$ cat src/rtl/program_loader.sv
// program_loader: packs a byte stream into 32-bit instruction words (big-endian)
// and writes them to instruction memory starting at word 0. Loading ends after a
// HALT_WORD is written or after DEPTH words (overflow).
// Optional feature macro: PROGRAM_LOADER_CHECKSUM_EN (mod-256 sum of accepted bytes).
// All outputs are registered; memory samples the write bus on the following negedge.
module program_loader #(
    parameter int          DEPTH     = 32,
    parameter logic [31:0] HALT_WORD = 32'hFFFF_FFFF
) (
    input  logic        clk,
    input  logic        rst,
    input  logic        start,
    input  logic        in_valid,
    input  logic [7:0]  in_byte,
    output logic        in_ready,
    output logic        mem_wr,
    output logic [31:0] mem_addr,
    output logic [31:0] mem_data,
    output logic        busy,
    output logic        done,
    output logic        overflow,
    output logic [7:0]  checksum
);

    typedef enum logic [1:0] {
        IDLE  = 2'd0,
        RECV  = 2'd1,
        WRITE = 2'd2,
        DONE  = 2'd3
    } state_t;

    state_t      state_r;
    state_t      nextState_s;
    logic [1:0]  byteCnt_r;
    logic [23:0] asmWord_r;
    logic        accept_s;
    logic        lastAddr_s;
    logic        isHalt_s;
    logic        inReadyNxt_s;
    logic        memWrNxt_s;
    logic        busyNxt_s;
    logic        doneNxt_s;

    // in_ready is high exactly while in RECV, so this is the byte handshake
    assign accept_s   = in_ready & in_valid;
    assign lastAddr_s = (mem_addr == 32'(DEPTH - 1));
    assign isHalt_s   = (mem_data == HALT_WORD);

    // State register
    always_ff @(posedge clk) begin
        if (rst) begin
            state_r <= IDLE;
        end else begin
            state_r <= nextState_s;
        end
    end

    // Next-state decode; start is only honoured in IDLE and DONE
    always_comb begin
        nextState_s = state_r;
        case (state_r)
            IDLE: begin
                if (start) begin
                    nextState_s = RECV;
                end else begin
                    nextState_s = IDLE;
                end
            end
            RECV: begin
                if (accept_s && (byteCnt_r == 2'd3)) begin
                    nextState_s = WRITE;
                end else begin
                    nextState_s = RECV;
                end
            end
            WRITE: begin
                if (isHalt_s || lastAddr_s) begin
                    nextState_s = DONE;
                end else begin
                    nextState_s = RECV;
                end
            end
            DONE: begin
                if (start) begin
                    nextState_s = RECV;
                end else begin
                    nextState_s = DONE;
                end
            end
            default: begin
                nextState_s = IDLE;
            end
        endcase
    end

    // Output decode from the upcoming state so the registered flags line up with it
    always_comb begin
        inReadyNxt_s = 1'b0;
        memWrNxt_s   = 1'b0;
        busyNxt_s    = 1'b0;
        doneNxt_s    = 1'b0;
        case (nextState_s)
            IDLE: begin
                busyNxt_s = 1'b0;
            end
            RECV: begin
                inReadyNxt_s = 1'b1;
                busyNxt_s    = 1'b1;
            end
            WRITE: begin
                memWrNxt_s = 1'b1;
                busyNxt_s  = 1'b1;
            end
            DONE: begin
                doneNxt_s = 1'b1;
            end
            default: begin
                busyNxt_s = 1'b0;
            end
        endcase
    end

    // Registered status and handshake flags
    always_ff @(posedge clk) begin
        if (rst) begin
            in_ready <= 1'b0;
            mem_wr   <= 1'b0;
            busy     <= 1'b0;
            done     <= 1'b0;
        end else begin
            in_ready <= inReadyNxt_s;
            mem_wr   <= memWrNxt_s;
            busy     <= busyNxt_s;
            done     <= doneNxt_s;
        end
    end

    // Word assembly, write address and overflow tracking
    always_ff @(posedge clk) begin
        if (rst) begin
            byteCnt_r <= 2'd0;
            asmWord_r <= 24'd0;
            mem_addr  <= 32'd0;
            mem_data  <= 32'd0;
            overflow  <= 1'b0;
        end else begin
            case (state_r)
                IDLE, DONE: begin
                    if (start) begin
                        byteCnt_r <= 2'd0;
                        asmWord_r <= 24'd0;
                        mem_addr  <= 32'd0;
                        overflow  <= 1'b0;
                    end
                end
                RECV: begin
                    if (accept_s) begin
                        if (byteCnt_r == 2'd3) begin
                            mem_data  <= {asmWord_r, in_byte};
                            asmWord_r <= 24'd0;
                            byteCnt_r <= 2'd0;
                        end else begin
                            asmWord_r <= {asmWord_r[15:0], in_byte};
                            byteCnt_r <= byteCnt_r + 2'd1;
                        end
                    end
                end
                WRITE: begin
                    if (!isHalt_s) begin
                        if (lastAddr_s) begin
                            overflow <= 1'b1;
                        end else begin
                            mem_addr <= mem_addr + 32'd1;
                        end
                    end
                end
                default: begin
                    byteCnt_r <= byteCnt_r;
                end
            endcase
        end
    end

`ifdef PROGRAM_LOADER_CHECKSUM_EN
    // Running mod-256 sum of accepted bytes; cleared when a new load starts
    always_ff @(posedge clk) begin
        if (rst) begin
            checksum <= 8'h00;
        end else if (((state_r == IDLE) || (state_r == DONE)) && start) begin
            checksum <= 8'h00;
        end else if (accept_s) begin
            checksum <= checksum + in_byte;
        end else begin
            checksum <= checksum;
        end
    end
`else
    assign checksum = 8'h00;
`endif

endmodule
$ cat config.mk
export PLATFORM = ihp-sg13g2
export DESIGN_NAME = program_loader
export DESIGN_NICKNAME = d
export VERILOG_FILES = /design/src/rtl/program_loader.sv
export SDC_FILE = /design/constraint.sdc
export NUM_CORES = 1
export LEC_CHECK = 0
export BUFFER_PORTS_ARGS = -buffer_cell sg13g2_buf_2
export CORE_ASPECT_RATIO = 0.5
export CORE_MARGIN = 20
export CORE_UTILIZATION = 55
export DETAILED_ROUTE_END_ITERATION = 6
export GPL_ROUTABILITY_DRIVEN = 0
export GPL_TIMING_DRIVEN = 0
export PLACE_DENSITY = 0.8
export SYNTH_ARGS = -nofsm -noshare
export SYNTH_HDL_FRONTEND = slang
export SYNTH_SLANG_ARGS = --single-unit
export TNS_END_PERCENT = 1
$ cat constraint.sdc
create_clock -name clk -period 4.4 [get_ports clk]
set_clock_uncertainty 0.2 [all_clocks]
set_input_delay 0.88 -clock clk [delete_from_list [all_inputs] [get_ports clk]]
set_output_delay 0.88 -clock clk [all_outputs]
set_load 0.1 [all_outputs]
Word-level counts from Yosys, hierarchy flattened
Cells that the tools add are included.
W data, S select, Z words.

storage, ports and cells
  output and inout port bits = 77
  logic and storage cells = 63
  flip-flop bits (word level) = 97

operators by class
  eq/ne operators = 14
  reductions and logical operators = 11
  $add $sub $neg = 2
  muxes and demuxes = 25
  bitwise logic cells = 1

operator list
  cell                     number
  $mux W32                 3
  $mux W24                 3
  $pmux W32 S2             1
  $pmux W24 S2             1
  $add A32 B1 Y32 const B  1
  $eq A32 B32 Y1 const B   1
  $eq A32 B5 Y1 const B    1
  $mux W2                  6
  $eq A2 B2 Y1 const B     5
  $ne A2 B2 Y1 const B     5
  $mux W1                  8
  $pmux W2 S4              1
  $reduce_and A4 Y1        2
  $reduce_and A3 Y1        2
  $eq A2 B1 Y1 const B     2
  $pmux W2 S2              1
  $reduce_bool A2 Y1       2
  $reduce_or A2 Y1         2
  $add A2 B1 Y2 const B    1
  $logic_not A2 Y1         1
  $pmux W1 S2              1
  $and A1 B1 Y1            1
  $logic_and A1 B1 Y1      1
  $logic_or A1 B1 Y1       1

Depth between registers and ports, before layout
Gate-level depths: netlist of run 1.

  depth after elaboration = 7
  depth in mapped cells = 11
  mapped depth without buffers = 6

Worst setup path after synthesis of run 1
Ideal clock, no wire load.

  path type = input to register
  start point = input start
  end point = register mem_addr[13]
  setup slack = 2.269 ns
  library setup time = 0.118 ns
  buffers on the path = 3
  data arrival time = 1.813 ns
  stages = 9
  required time = 4.082 ns
  path through = buf_8 > nand2_1 > and2_1 > buf_2 > or2_1 > buf_2 > nor3_1 > nand4_1 > mux2_1

between the ends
  longest elaborated chain between the ends = 2

ends and longest elaborated chain
  what                         RTL line  RTL
  start: declaration           12        input logic start,
  $ne A2 B2 Y1 (no line)       -
  $reduce_and A4 Y1 (no line)  -
  end signal: assignment       173       mem_addr <= mem_addr + 32'd1;
  end: declaration             17        output logic [31:0] mem_addr,

No other way between the ends.
A chain may end at the register's enable or synchronous reset.

==> impl_metrics.tcl, run 1 <==
set metrics [dict create \
    outcome "complete, but fails checks" \
    violations "max-fanout violations" \
    synthTopCellsByCount "nand2_1 (137), dfrbpq_1 (97), a21oi_1 (77)" \
    nWellTaps 0 \
    hold_violations 0 \
    synth_area_leaders "dfrbpq_1 (52%), nand2_1 (11%), a21oi_1 (7.6%), nand4_1 (3.0%), nor4_1 (2.7%)" \
    viasPerCell 5.59 \
    reg2regPathDepth 12 \
    slew_headroom 0.859 \
    fp.dieH_um 131 \
    dieWidth_um 223 \
    r2r_slack_ns 2.28 \
    cp_cell_sequence "buf_1, buf_1, nand2b_1, nor3_2, buf_8, buf_1, nand4_1, o21ai_1" \
    insertion_delay_ns 0.30 \
    grt_pass1_wl_mm 29.7 \
    hpwlAfterDp_mm 14.9 \
    postCtsSetupBuffers 0 \
    postSynthAreaPerCell_um2 15.9 \
    clockRootBuffer "buf_8" \
    fin_util 0.735 \
    p_comb_frac 0.039 \
    io-pin-count 89 \
    sw_frac_of_total 0.160 \
    finalSetupViolCount 0 \
    power_frac_seq 0.571 \
    drtIter0Drc 303 \
    dr.pass1.iters 4 \
    tritoncts "done" \
    ctsResizeCount 0 \
    fin_nets 815 \
    numCtsBuffers 17 \
    synth_flop_cell "dfrbpq_1" \
    grt_pass1_vias 4539 \
    peakVddDrop_uv 8900 \
    holdWs_ns 0.0855 \
    yosys.area.top_type_share 0.516 \
    ctsHoldBuffers 0 \
    setup_tns_ns 0 \
    startpoint "rst" \
    yosysSeqAreaShare 0.516 \
    p_switching_mw 0.339 \
    syn_to_final_growth_pct 26.6 \
    power_leakage_nw 330 \
    reg2reg_from "mem_addr[7]" \
    slew_viol_final 0 \
    synth_area_leader_cell "dfrbpq_1" \
    rsz0062_at_grt "false" \
    crit_top_cell "buf_1" \
    die_area_mm2 0.0293 \
    core-area_mm2 0.0159 \
    num_antenna_cells 0 \
    htreeDepth 4 \
    antenna_found_initial 0 \
    syn_area_mm2 0.00921 \
    intPower_mw 1.78 \
    pwr-share-clk 0.391 \
    synth-seq-cells 97 \
    fin_crit_sh 0.514 \
    synth_cell_types 36 \
    setup.worst_path.class "in2reg" \
    clock_path_buffers 2 \
    worst_pin_slew_ns 0.353 \
    gr-total-overflow 0 \
    r2r_end "mem_addr[22]" \
    endpoint_kind "register" \
    path_max_fanout 8 \
    drt_wl_total_mm 19.0 \
    start_util 0.581 \
    min_period_ns 2.26 \
    drv_cap 0 \
    drive_gt1_frac 0.165 \
    clock_sinks 97 \
    cp_data_arrival_time_ns 2.23 \
    max_stage_delay_ns 0.34 \
    start_kind "input pin" \
    synth-warning-count 1 \
    groute.usage.overall 0.0871 \
    path_clk_slew_ns 0.03 \
    numPortBuffers 78 \
    via_count 4563 \
    syn_inst 580 \
    grt_max_degree 17 \
    ant_nets 0 \
    wire_per_inst_um 23.3 \
    power_density_mw_per_mm2 182 \
    drv_fanout 1 \
    holdCritPathClass "reg2reg" \
    min_path_cells 2 \
    slowest_stage "nor3_2" \
    fmax_ghz 0.442 \
    rows 23 \
    yosysMostFrequentCell "nand2_1" \
    drcViolationCount 0 \
    critPathCapture "mem_addr[16]" \
    cp_data_required_time_ns 4.37 \
]
## flip-flops by register name, summed over array words and instances, names as in the netlist
| register | count |
|---|---|
| mem_addr | 32 |
| mem_data | 32 |
| asmWord_r | 24 |
| byteCnt_r | 2 |
| state_r | 2 |
| busy | 1 |
| done | 1 |
| in_ready | 1 |
| mem_wr | 1 |
| overflow | 1 |
## per-layer routing
metal | up-vias | GRT usage | part of all wire | wire, µm
Metal5 | - | 0 | 0.000053 | 1
Metal4 | 2 | 0.00179 | 0.035 | 666
Metal3 | 122 | 0.127 | 0.40 | 7520
Metal2 | 2043 | 0.230 | 0.57 | 10900
Metal1 | 2396 | - | - | -
## how the worst min path moves through the flow
stage,slack [ns],start,end
2_1_floorplan,0.07,asmWord_r[16],mem_data[24]
3_3_place_gp,0.07,overflow,overflow
3_5_place_dp,0.08,overflow,overflow
4_1_cts,0.08,overflow,overflow
5_1_grt,0.09,overflow,overflow
6_report,0.09,overflow,overflow
## worst max-delay path: cells and delay by family
kind                   cells  cell delay, ns
AND/OR/NAND/NOR            3            0.74
buffers and inverters      4            0.55
AO/OA/AOI/OAI              1            0.06
## cells by family after synthesis
kind of cell	share of synthesized area
buffers and inverters	0.0761
xor gates and xnor gates	0.0205
muxes	0.00591
other	0.00158
and+or+nand+nor	0.277
AOI/OAI and AO/OA	0.103
DFF	0.516
## placed cells by master (no fill, tap or decap), types with 4 or more instances in the layout
cell type / synthesis / layout
nor4_1: 23 / 23
nand3_1: 17 / 17
tielo: 1 / 8
and2_1: 5 / 5
buf_2: 12 / 90
buf_1: 30 / 53
nand2b_1: 4 / 4
o21ai_1: 19 / 19
inv_1: 17 / 32
a21o_1: 5 / 5
buf_8: 7 / 8
or3_1: 5 / 5
xnor2_1: 9 / 9
nor3_2: 5 / 5
nor3_1: 15 / 15
or2_1: 5 / 5
buf_16: 0 / 16
a21oi_1: 77 / 77
buf_4: 8 / 8
nor2_1: 29 / 29
dfrbpq_1: 97 / 97
nand2_1: 137 / 137
nand4_1: 25 / 25
xor2_1: 4 / 4
tiehi: 1 / 97
## metrics by stage
step | total power, mW | setup slack [ns] | area [µm²] | std cells
after floorplan | 1.28 | 2.27 | 9960 | 683
after global placement | 1.29 | 2.11 | 10700 | 761
after detailed placement | 1.30 | 1.87 | 10800 | 784
after CTS | 2.13 | 2.18 | 11700 | 816
after global routing | 2.17 | 2.08 | 11700 | 816
final | 2.12 | 2.14 | 11700 | 816
## power by group through the flow
| stage | registers, mW | logic, mW | clock network (mW) |
|---|---|---|---|
| global placement | 1.22 | 0.0747 | 0 |
| detailed placement | 1.22 | 0.0793 | 0 |
| floorplan | 1.22 | 0.0555 | 0 |
| global route | 1.21 | 0.0904 | 0.868 |
| finish | 1.21 | 0.0823 | 0.827 |
| CTS | 1.21 | 0.0797 | 0.841 |
## final cells by class
cell class	count	area (µm²)
Tie cell	105	762
Multi-Input combinational cell	407	3740
Timing Repair Buffer	101	875
Clock inverter	15	81.6
Clock buffer	17	749
Sequential cell	97	4750
Fill cell	725	4200
Inverter	17	92.5
Buffer	57	608
(Power assumes the default switching activity.)
==> run 2, diff against run 1 <==
ABC_AREA = 1   (was not set)
CORE_UTILIZATION = 50   (was 55)
PLACE_DENSITY = 0.77   (was 0.8)
clock period = 1.82 ns   (was 4.4 ns; I/O delays follow)
==> impl_metrics.tcl, run 2 <==
set metrics [dict create \
    outcome "complete, but fails checks" \
    violations "max-fanout violations, negative setup slack" \
    postSynthAreaPerCell_um2 15.5 \
    slowest_stage "dfrbpq_2" \
    crit_top_cell "buf_16" \
    clock_path_buffers 2 \
    crit_buf_inv 7 \
    htreeDepth 4 \
    cp_cell_sequence "nor4_2, and2_1, nand2_2, nor3_2, nand4_1, buf_2, nand2_2, nor2b_2, buf_8, inv_8, buf_16, buf_16, buf_16, buf_16, nand2_2, a221oi_1" \
    clockRootBuffer "buf_8" \
    fin_util 0.743 \
    synth-seq-cells 97 \
    grt_pass1_wl_mm 29.8 \
    intPower_mw 4.37 \
    crit_family "simple AND/OR/NAND/NOR gates" \
    dieWidth_um 221 \
    numCtsBuffers 17 \
    groute.usage.overall 0.0889 \
    power_density_mw_per_mm2 448 \
    num_antenna_cells 0 \
    dr.pass1.iters 4 \
    endpoint_kind "register" \
    power_frac_seq 0.566 \
    pwr-share-clk 0.384 \
    start_kind "register" \
    drt_wl_total_mm 19.5 \
    fin_nets 839 \
    peakVddDrop_uv 9850 \
    rows 23 \
    setup.worst_path.class "reg2reg" \
    metal2Wirelength_mm 10.5 \
    via_count 4447 \
    hold_violations 0 \
    nWellTaps 0 \
    insertion_delay_ns 0.30 \
    wire_per_inst_um 23.2 \
    p_comb_frac 0.050 \
    fmax_ghz 0.479 \
    core-area_mm2 0.0157 \
    wl_metal4_um 971 \
    syn_inst 530 \
    finalWorstSetupSlack_ns -0.268 \
    drv_cap 0 \
    synth_area_leaders "dfrbpq_1 (58%), nor2_1 (7.8%), nand2_1 (6.7%), nor3_1 (5.0%), inv_1 (4.8%)" \
    drcViolationCount 0 \
    ctsHoldBuffers 0 \
    numPortBuffers 80 \
    holdCritPathClass "in2reg" \
    io-pin-count 89 \
    die_area_mm2 0.0289 \
    final_area_mm2 0.0117 \
    reg_top3 "mem_addr (32), mem_data (32), asmWord_r (24)" \
    grt_max_degree 17 \
    clock_sinks 97 \
    cp_data_required_time_ns 1.77 \
    power_leakage_nw 339 \
    max_stage_delay_ns 0.21 \
    post_dp_cell_area_mm2 0.00987 \
    fp.dieH_um 131 \
    ant_nets 0 \
    syn_area_mm2 0.00822 \
    drtIter0Drc 283 \
    total_power_mw 5.24 \
    worst_pin_slew_ns 0.232 \
    wl_metal3_mm 8.00 \
    path_max_fanout 7 \
    min_period_ns 2.09 \
    final_common_cell "buf_1" \
    cp_data_arrival_time_ns 2.03 \
    drv_fanout 1 \
    p_switching_mw 0.876 \
    path_clk_slew_ns 0.03 \
    slew_viol_final 0 \
    synth_flop_cell "dfrbpq_1" \
    synthTopCellsByCount "dfrbpq_1 (97), nor2_1 (88), nand2_1 (76)" \
    synth_area_leader_cell "dfrbpq_1" \
    yosysSeqAreaShare 0.578 \
    tritoncts "done" \
    syn_to_final_growth_pct 42.2 \
    finalSetupViolCount 33 \
    detailedPlace.worstSlack_ns -0.798 \
    synth_cell_types 26 \
    final_cell_mix "buf_1 (104), tiehi (97), buf_2 (91), inv_1 (83), dfrbpq_1 (80)" \
    fin_crit_sh 1.15 \
    yosysMostFrequentCell "dfrbpq_1" \
    rsz0062_at_grt "true" \
    slew_headroom 0.908 \
    hpwlAfterDp_mm 13.3 \
    synth-warning-count 1 \
    grt_pass1_vias 4510 \
    antenna_found_initial 0 \
    viasPerCell 5.29 \
    yosys.area.top_type_share 0.578 \
    gr-total-overflow 0 \
    sw_frac_of_total 0.167 \
    start_util 0.523 \
    drive_gt1_frac 0.226 \
]
## run 2: cell count changes after synthesis, moves of 7 or more
cell and delta:
buf_2 -10, buf_4 -7, nand4_1 -12, o21ai_1 +24
nand3_1 -10, nor4_1 -15, nand2_1 -61, xnor2_1 -9
a221oi_1 +12, inv_1 +55, buf_8 -7, nor3_1 +30
nor2_1 +59, a21oi_1 -64
## run 2: logic make-up (layout without fill, tap and decap cells)
kind of cell           after synthesis  after routing  synth area share
DFF                                 97             97             0.578
and+or+nand+nor                    259            259             0.259
AOI/OAI and AO/OA                   70             70            0.0858
buffers and inverters              102            309            0.0754
other                                2            105           0.00176
## run 2: timing repair
action                     in CTS  in global routing
gates cloned                    0                  0
setup endpoints to repair      51                 75
pin swaps                      24                  9
setup buffers                  97                  4
gates resized for setup        41                 34
## run 2: path summary, 6_finish.rpt
path                                     from           end  slack (ns)  depth (start not counted)
worst min register to register  asmWord_r[16]  mem_data[24]        0.08                          2
worst max register to register    mem_addr[5]  mem_addr[17]       -0.27                         16
worst min-delay path               in_byte[2]   mem_data[2]        0.04                          3
worst max-delay path              mem_addr[5]  mem_addr[17]       -0.27                         16
## run 2: tightest hold or removal path: stages
cell,delay (ns)
buf_2,0.06
nand2_1,0.04
o21ai_1,0.04
## run 2: power groups by stage
stage               logic, mW  registers [mW]  clock network, mW
finish                  0.262            2.97               2.02
CTS                     0.246            2.97               2.03
detailed placement      0.210            2.99                  0
global placement        0.196            2.99                  0
floorplan               0.139            3.00                  0
global route            0.287            2.97               2.12
## run 2: per-layer routing
| layer | vias up | GRT usage | share of wire |
|---|---|---|---|
| Metal4 | 0 | 0.00303 | 0.050 |
| Metal3 | 171 | 0.135 | 0.41 |
| Metal2 | 1980 | 0.228 | 0.54 |
| Metal5 | - | 0 | 0 |
| Metal1 | 2296 | - | - |
## run 2: cell type report
class	count	area, µm²
clock buffers	17	749
flip-flops and latches	97	4780
fillers	655	4040
clock inverters	15	81.6
repair buffers	176	1570
multi-input cells	329	3040
tie cells	105	762
plain buffers	29	298
inverters	72	410
## run 2: through the flow
step	cells	TNS, ns	hold WS (ns)
6_report	840	-5.35	0.0440
5_1_grt	840	-7.93	0.0366
4_1_cts	840	-0.872	0.0281
3_5_place_dp	732	-15.89	0.0772
3_3_place_gp	713	-6.29	0.0753
2_1_floorplan	633	-2.12	0.0617
==> run 3, diff against run 2 <==
BUFFER_PORTS_ARGS = not set   (was -buffer_cell sg13g2_buf_2)
CELL_PAD_IN_SITES_DETAIL_PLACEMENT = 0   (was not set)
CELL_PAD_IN_SITES_GLOBAL_PLACEMENT = 1   (was not set)
CORE_UTILIZATION = 44   (was 50)
DONT_BUFFER_PORTS = 1   (was not set)
PLACE_DENSITY = 0.78   (was 0.77)
==> impl_metrics.tcl, run 3 (synthesis gave the netlist of run 2 again) <==
set metrics [dict create \
    rows 24 \
    total_power_mw 5.26 \
    num_antenna_cells 0 \
    fin_crit_sh 1.21 \
    start_kind "register" \
    syn_to_final_growth_pct 35.2 \
    min_period_ns 2.20 \
    final_common_cell "tiehi" \
    numCtsBuffers 17 \
    final_cells 761 \
    violations "max-fanout violations, negative setup slack" \
    place_inst 652 \
    cp_data_arrival_time_ns 2.17 \
    clock_sinks 97 \
    reg_top3 "mem_addr (32), mem_data (32), asmWord_r (24)" \
    clockRootBuffer "buf_8" \
    via_count 4056 \
    slew_headroom 0.794 \
    post_dp_cell_area_mm2 0.00914 \
    viasPerCell 5.33 \
    setup_tns_ns -6.98 \
    clock_path_buffers 2 \
    drive_gt1_frac 0.197 \
    drt_wl_total_mm 18.8 \
    fin_nets 760 \
    rsz0062_at_grt "true" \
    htreeDepth 4 \
    tritoncts "done" \
    min_path_cells 2 \
    dr.pass1.iters 4 \
    drtIter0Drc 216 \
    drcViolationCount 0 \
    antenna_found_initial 0 \
    grt_pass1_vias 4065 \
    worst_pin_slew_ns 0.516 \
    holdWs_ns 0.0154 \
    fin_util 0.635 \
    grt_max_degree 17 \
    cp_data_required_time_ns 1.79 \
    wl_metal4_um 664 \
    path_max_fanout 4 \
    final_area_mm2 0.0111 \
    power_density_mw_per_mm2 473 \
    peakVddDrop_uv 10400 \
    hold_violations 0 \
    finalWorstSetupSlack_ns -0.376 \
    outcome "complete, but fails checks" \
    start_util 0.470 \
    grt_pass1_wl_mm 28.4 \
    holdCritPathClass "in2reg" \
    fmax_ghz 0.455 \
    gr-total-overflow 0 \
    hpwlAfterDp_mm 13.4 \
    wl_metal3_mm 7.93 \
    drv_fanout 1 \
    wire_per_inst_um 24.7 \
    final_cell_mix "tiehi (97), buf_1 (93), inv_1 (81), nor2_1 (78), nand2_1 (61)" \
    detailedPlace.worstSlack_ns -1.25 \
    finalSetupViolCount 32 \
    groute.usage.overall 0.0793 \
    drv_cap 0 \
    endpoint_kind "register" \
    power_leakage_nw 461 \
    setup.worst_path.class "reg2reg" \
    die_area_mm2 0.0319 \
    fp.dieH_um 137 \
    numPortBuffers 0 \
    core-area_mm2 0.0175 \
    nWellTaps 0 \
    reg2regPathDepth 15 \
    dieWidth_um 233 \
    io-pin-count 89 \
    path_clk_slew_ns 0.03 \
    ant_nets 0 \
    slew_viol_final 0 \
    insertion_delay_ns 0.30 \
    metal2Wirelength_mm 10.2 \
]
[run 3: layer usage]
metal | global-route usage | part of all wire
Metal5 | 0 | 0.0012
Metal2 | 0.206 | 0.54
Metal3 | 0.120 | 0.42
Metal4 | 0.00318 | 0.035
[run 3: where the power goes]
part           total [mW]  switching, mW  internal [mW]
Sequential           2.98         0.0365           2.95
Clock                2.03          0.692           1.34
Combinational       0.244          0.159         0.0846
[run 3: worst max-delay path, stage by stage (launching register included)]
cell and delay [ns]:
dfrbpq_2 0.35, nand2_2 0.11, nor2_2 0.10, nand2_2 0.07
nor2_2 0.09, buf_1 0.09, nand3_1 0.12, nor3_2 0.12
nand3_1 0.17, nor3_2 0.12, nand3_1 0.10, buf_4 0.11
nor3_2 0.10, buf_1 0.10, o21ai_1 0.06, a21oi_1 0.07
[run 3: layout make-up]
cell class | count | area [µm²]
Tie cell | 105 | 762
Sequential cell | 97 | 4860
Buffer | 29 | 298
Timing Repair Buffer | 97 | 951
Multi-Input combinational cell | 329 | 3010
Clock inverter | 15 | 81.6
Inverter | 72 | 417
Clock buffer | 17 | 749
Fill cell | 893 | 6380
[run 3: final timing paths]
kind | startpoint | to | slack [ns]
setup / recovery | mem_addr[0] | mem_addr[30] | -0.38
hold / removal | start | state_r[0] | 0.02
setup reg to reg | mem_addr[0] | mem_addr[30] | -0.38
hold reg to reg | asmWord_r[22] | mem_data[30] | 0.09
[run 3: repair_timing]
action / CTS / global route
setup endpoints to repair: 77 / 81
hold endpoints to repair: 14 / 1
setup buffers: 79 / 3
pin swaps: 22 / 21
hold buffers: 8 / 1
resized for setup: 77 / 42
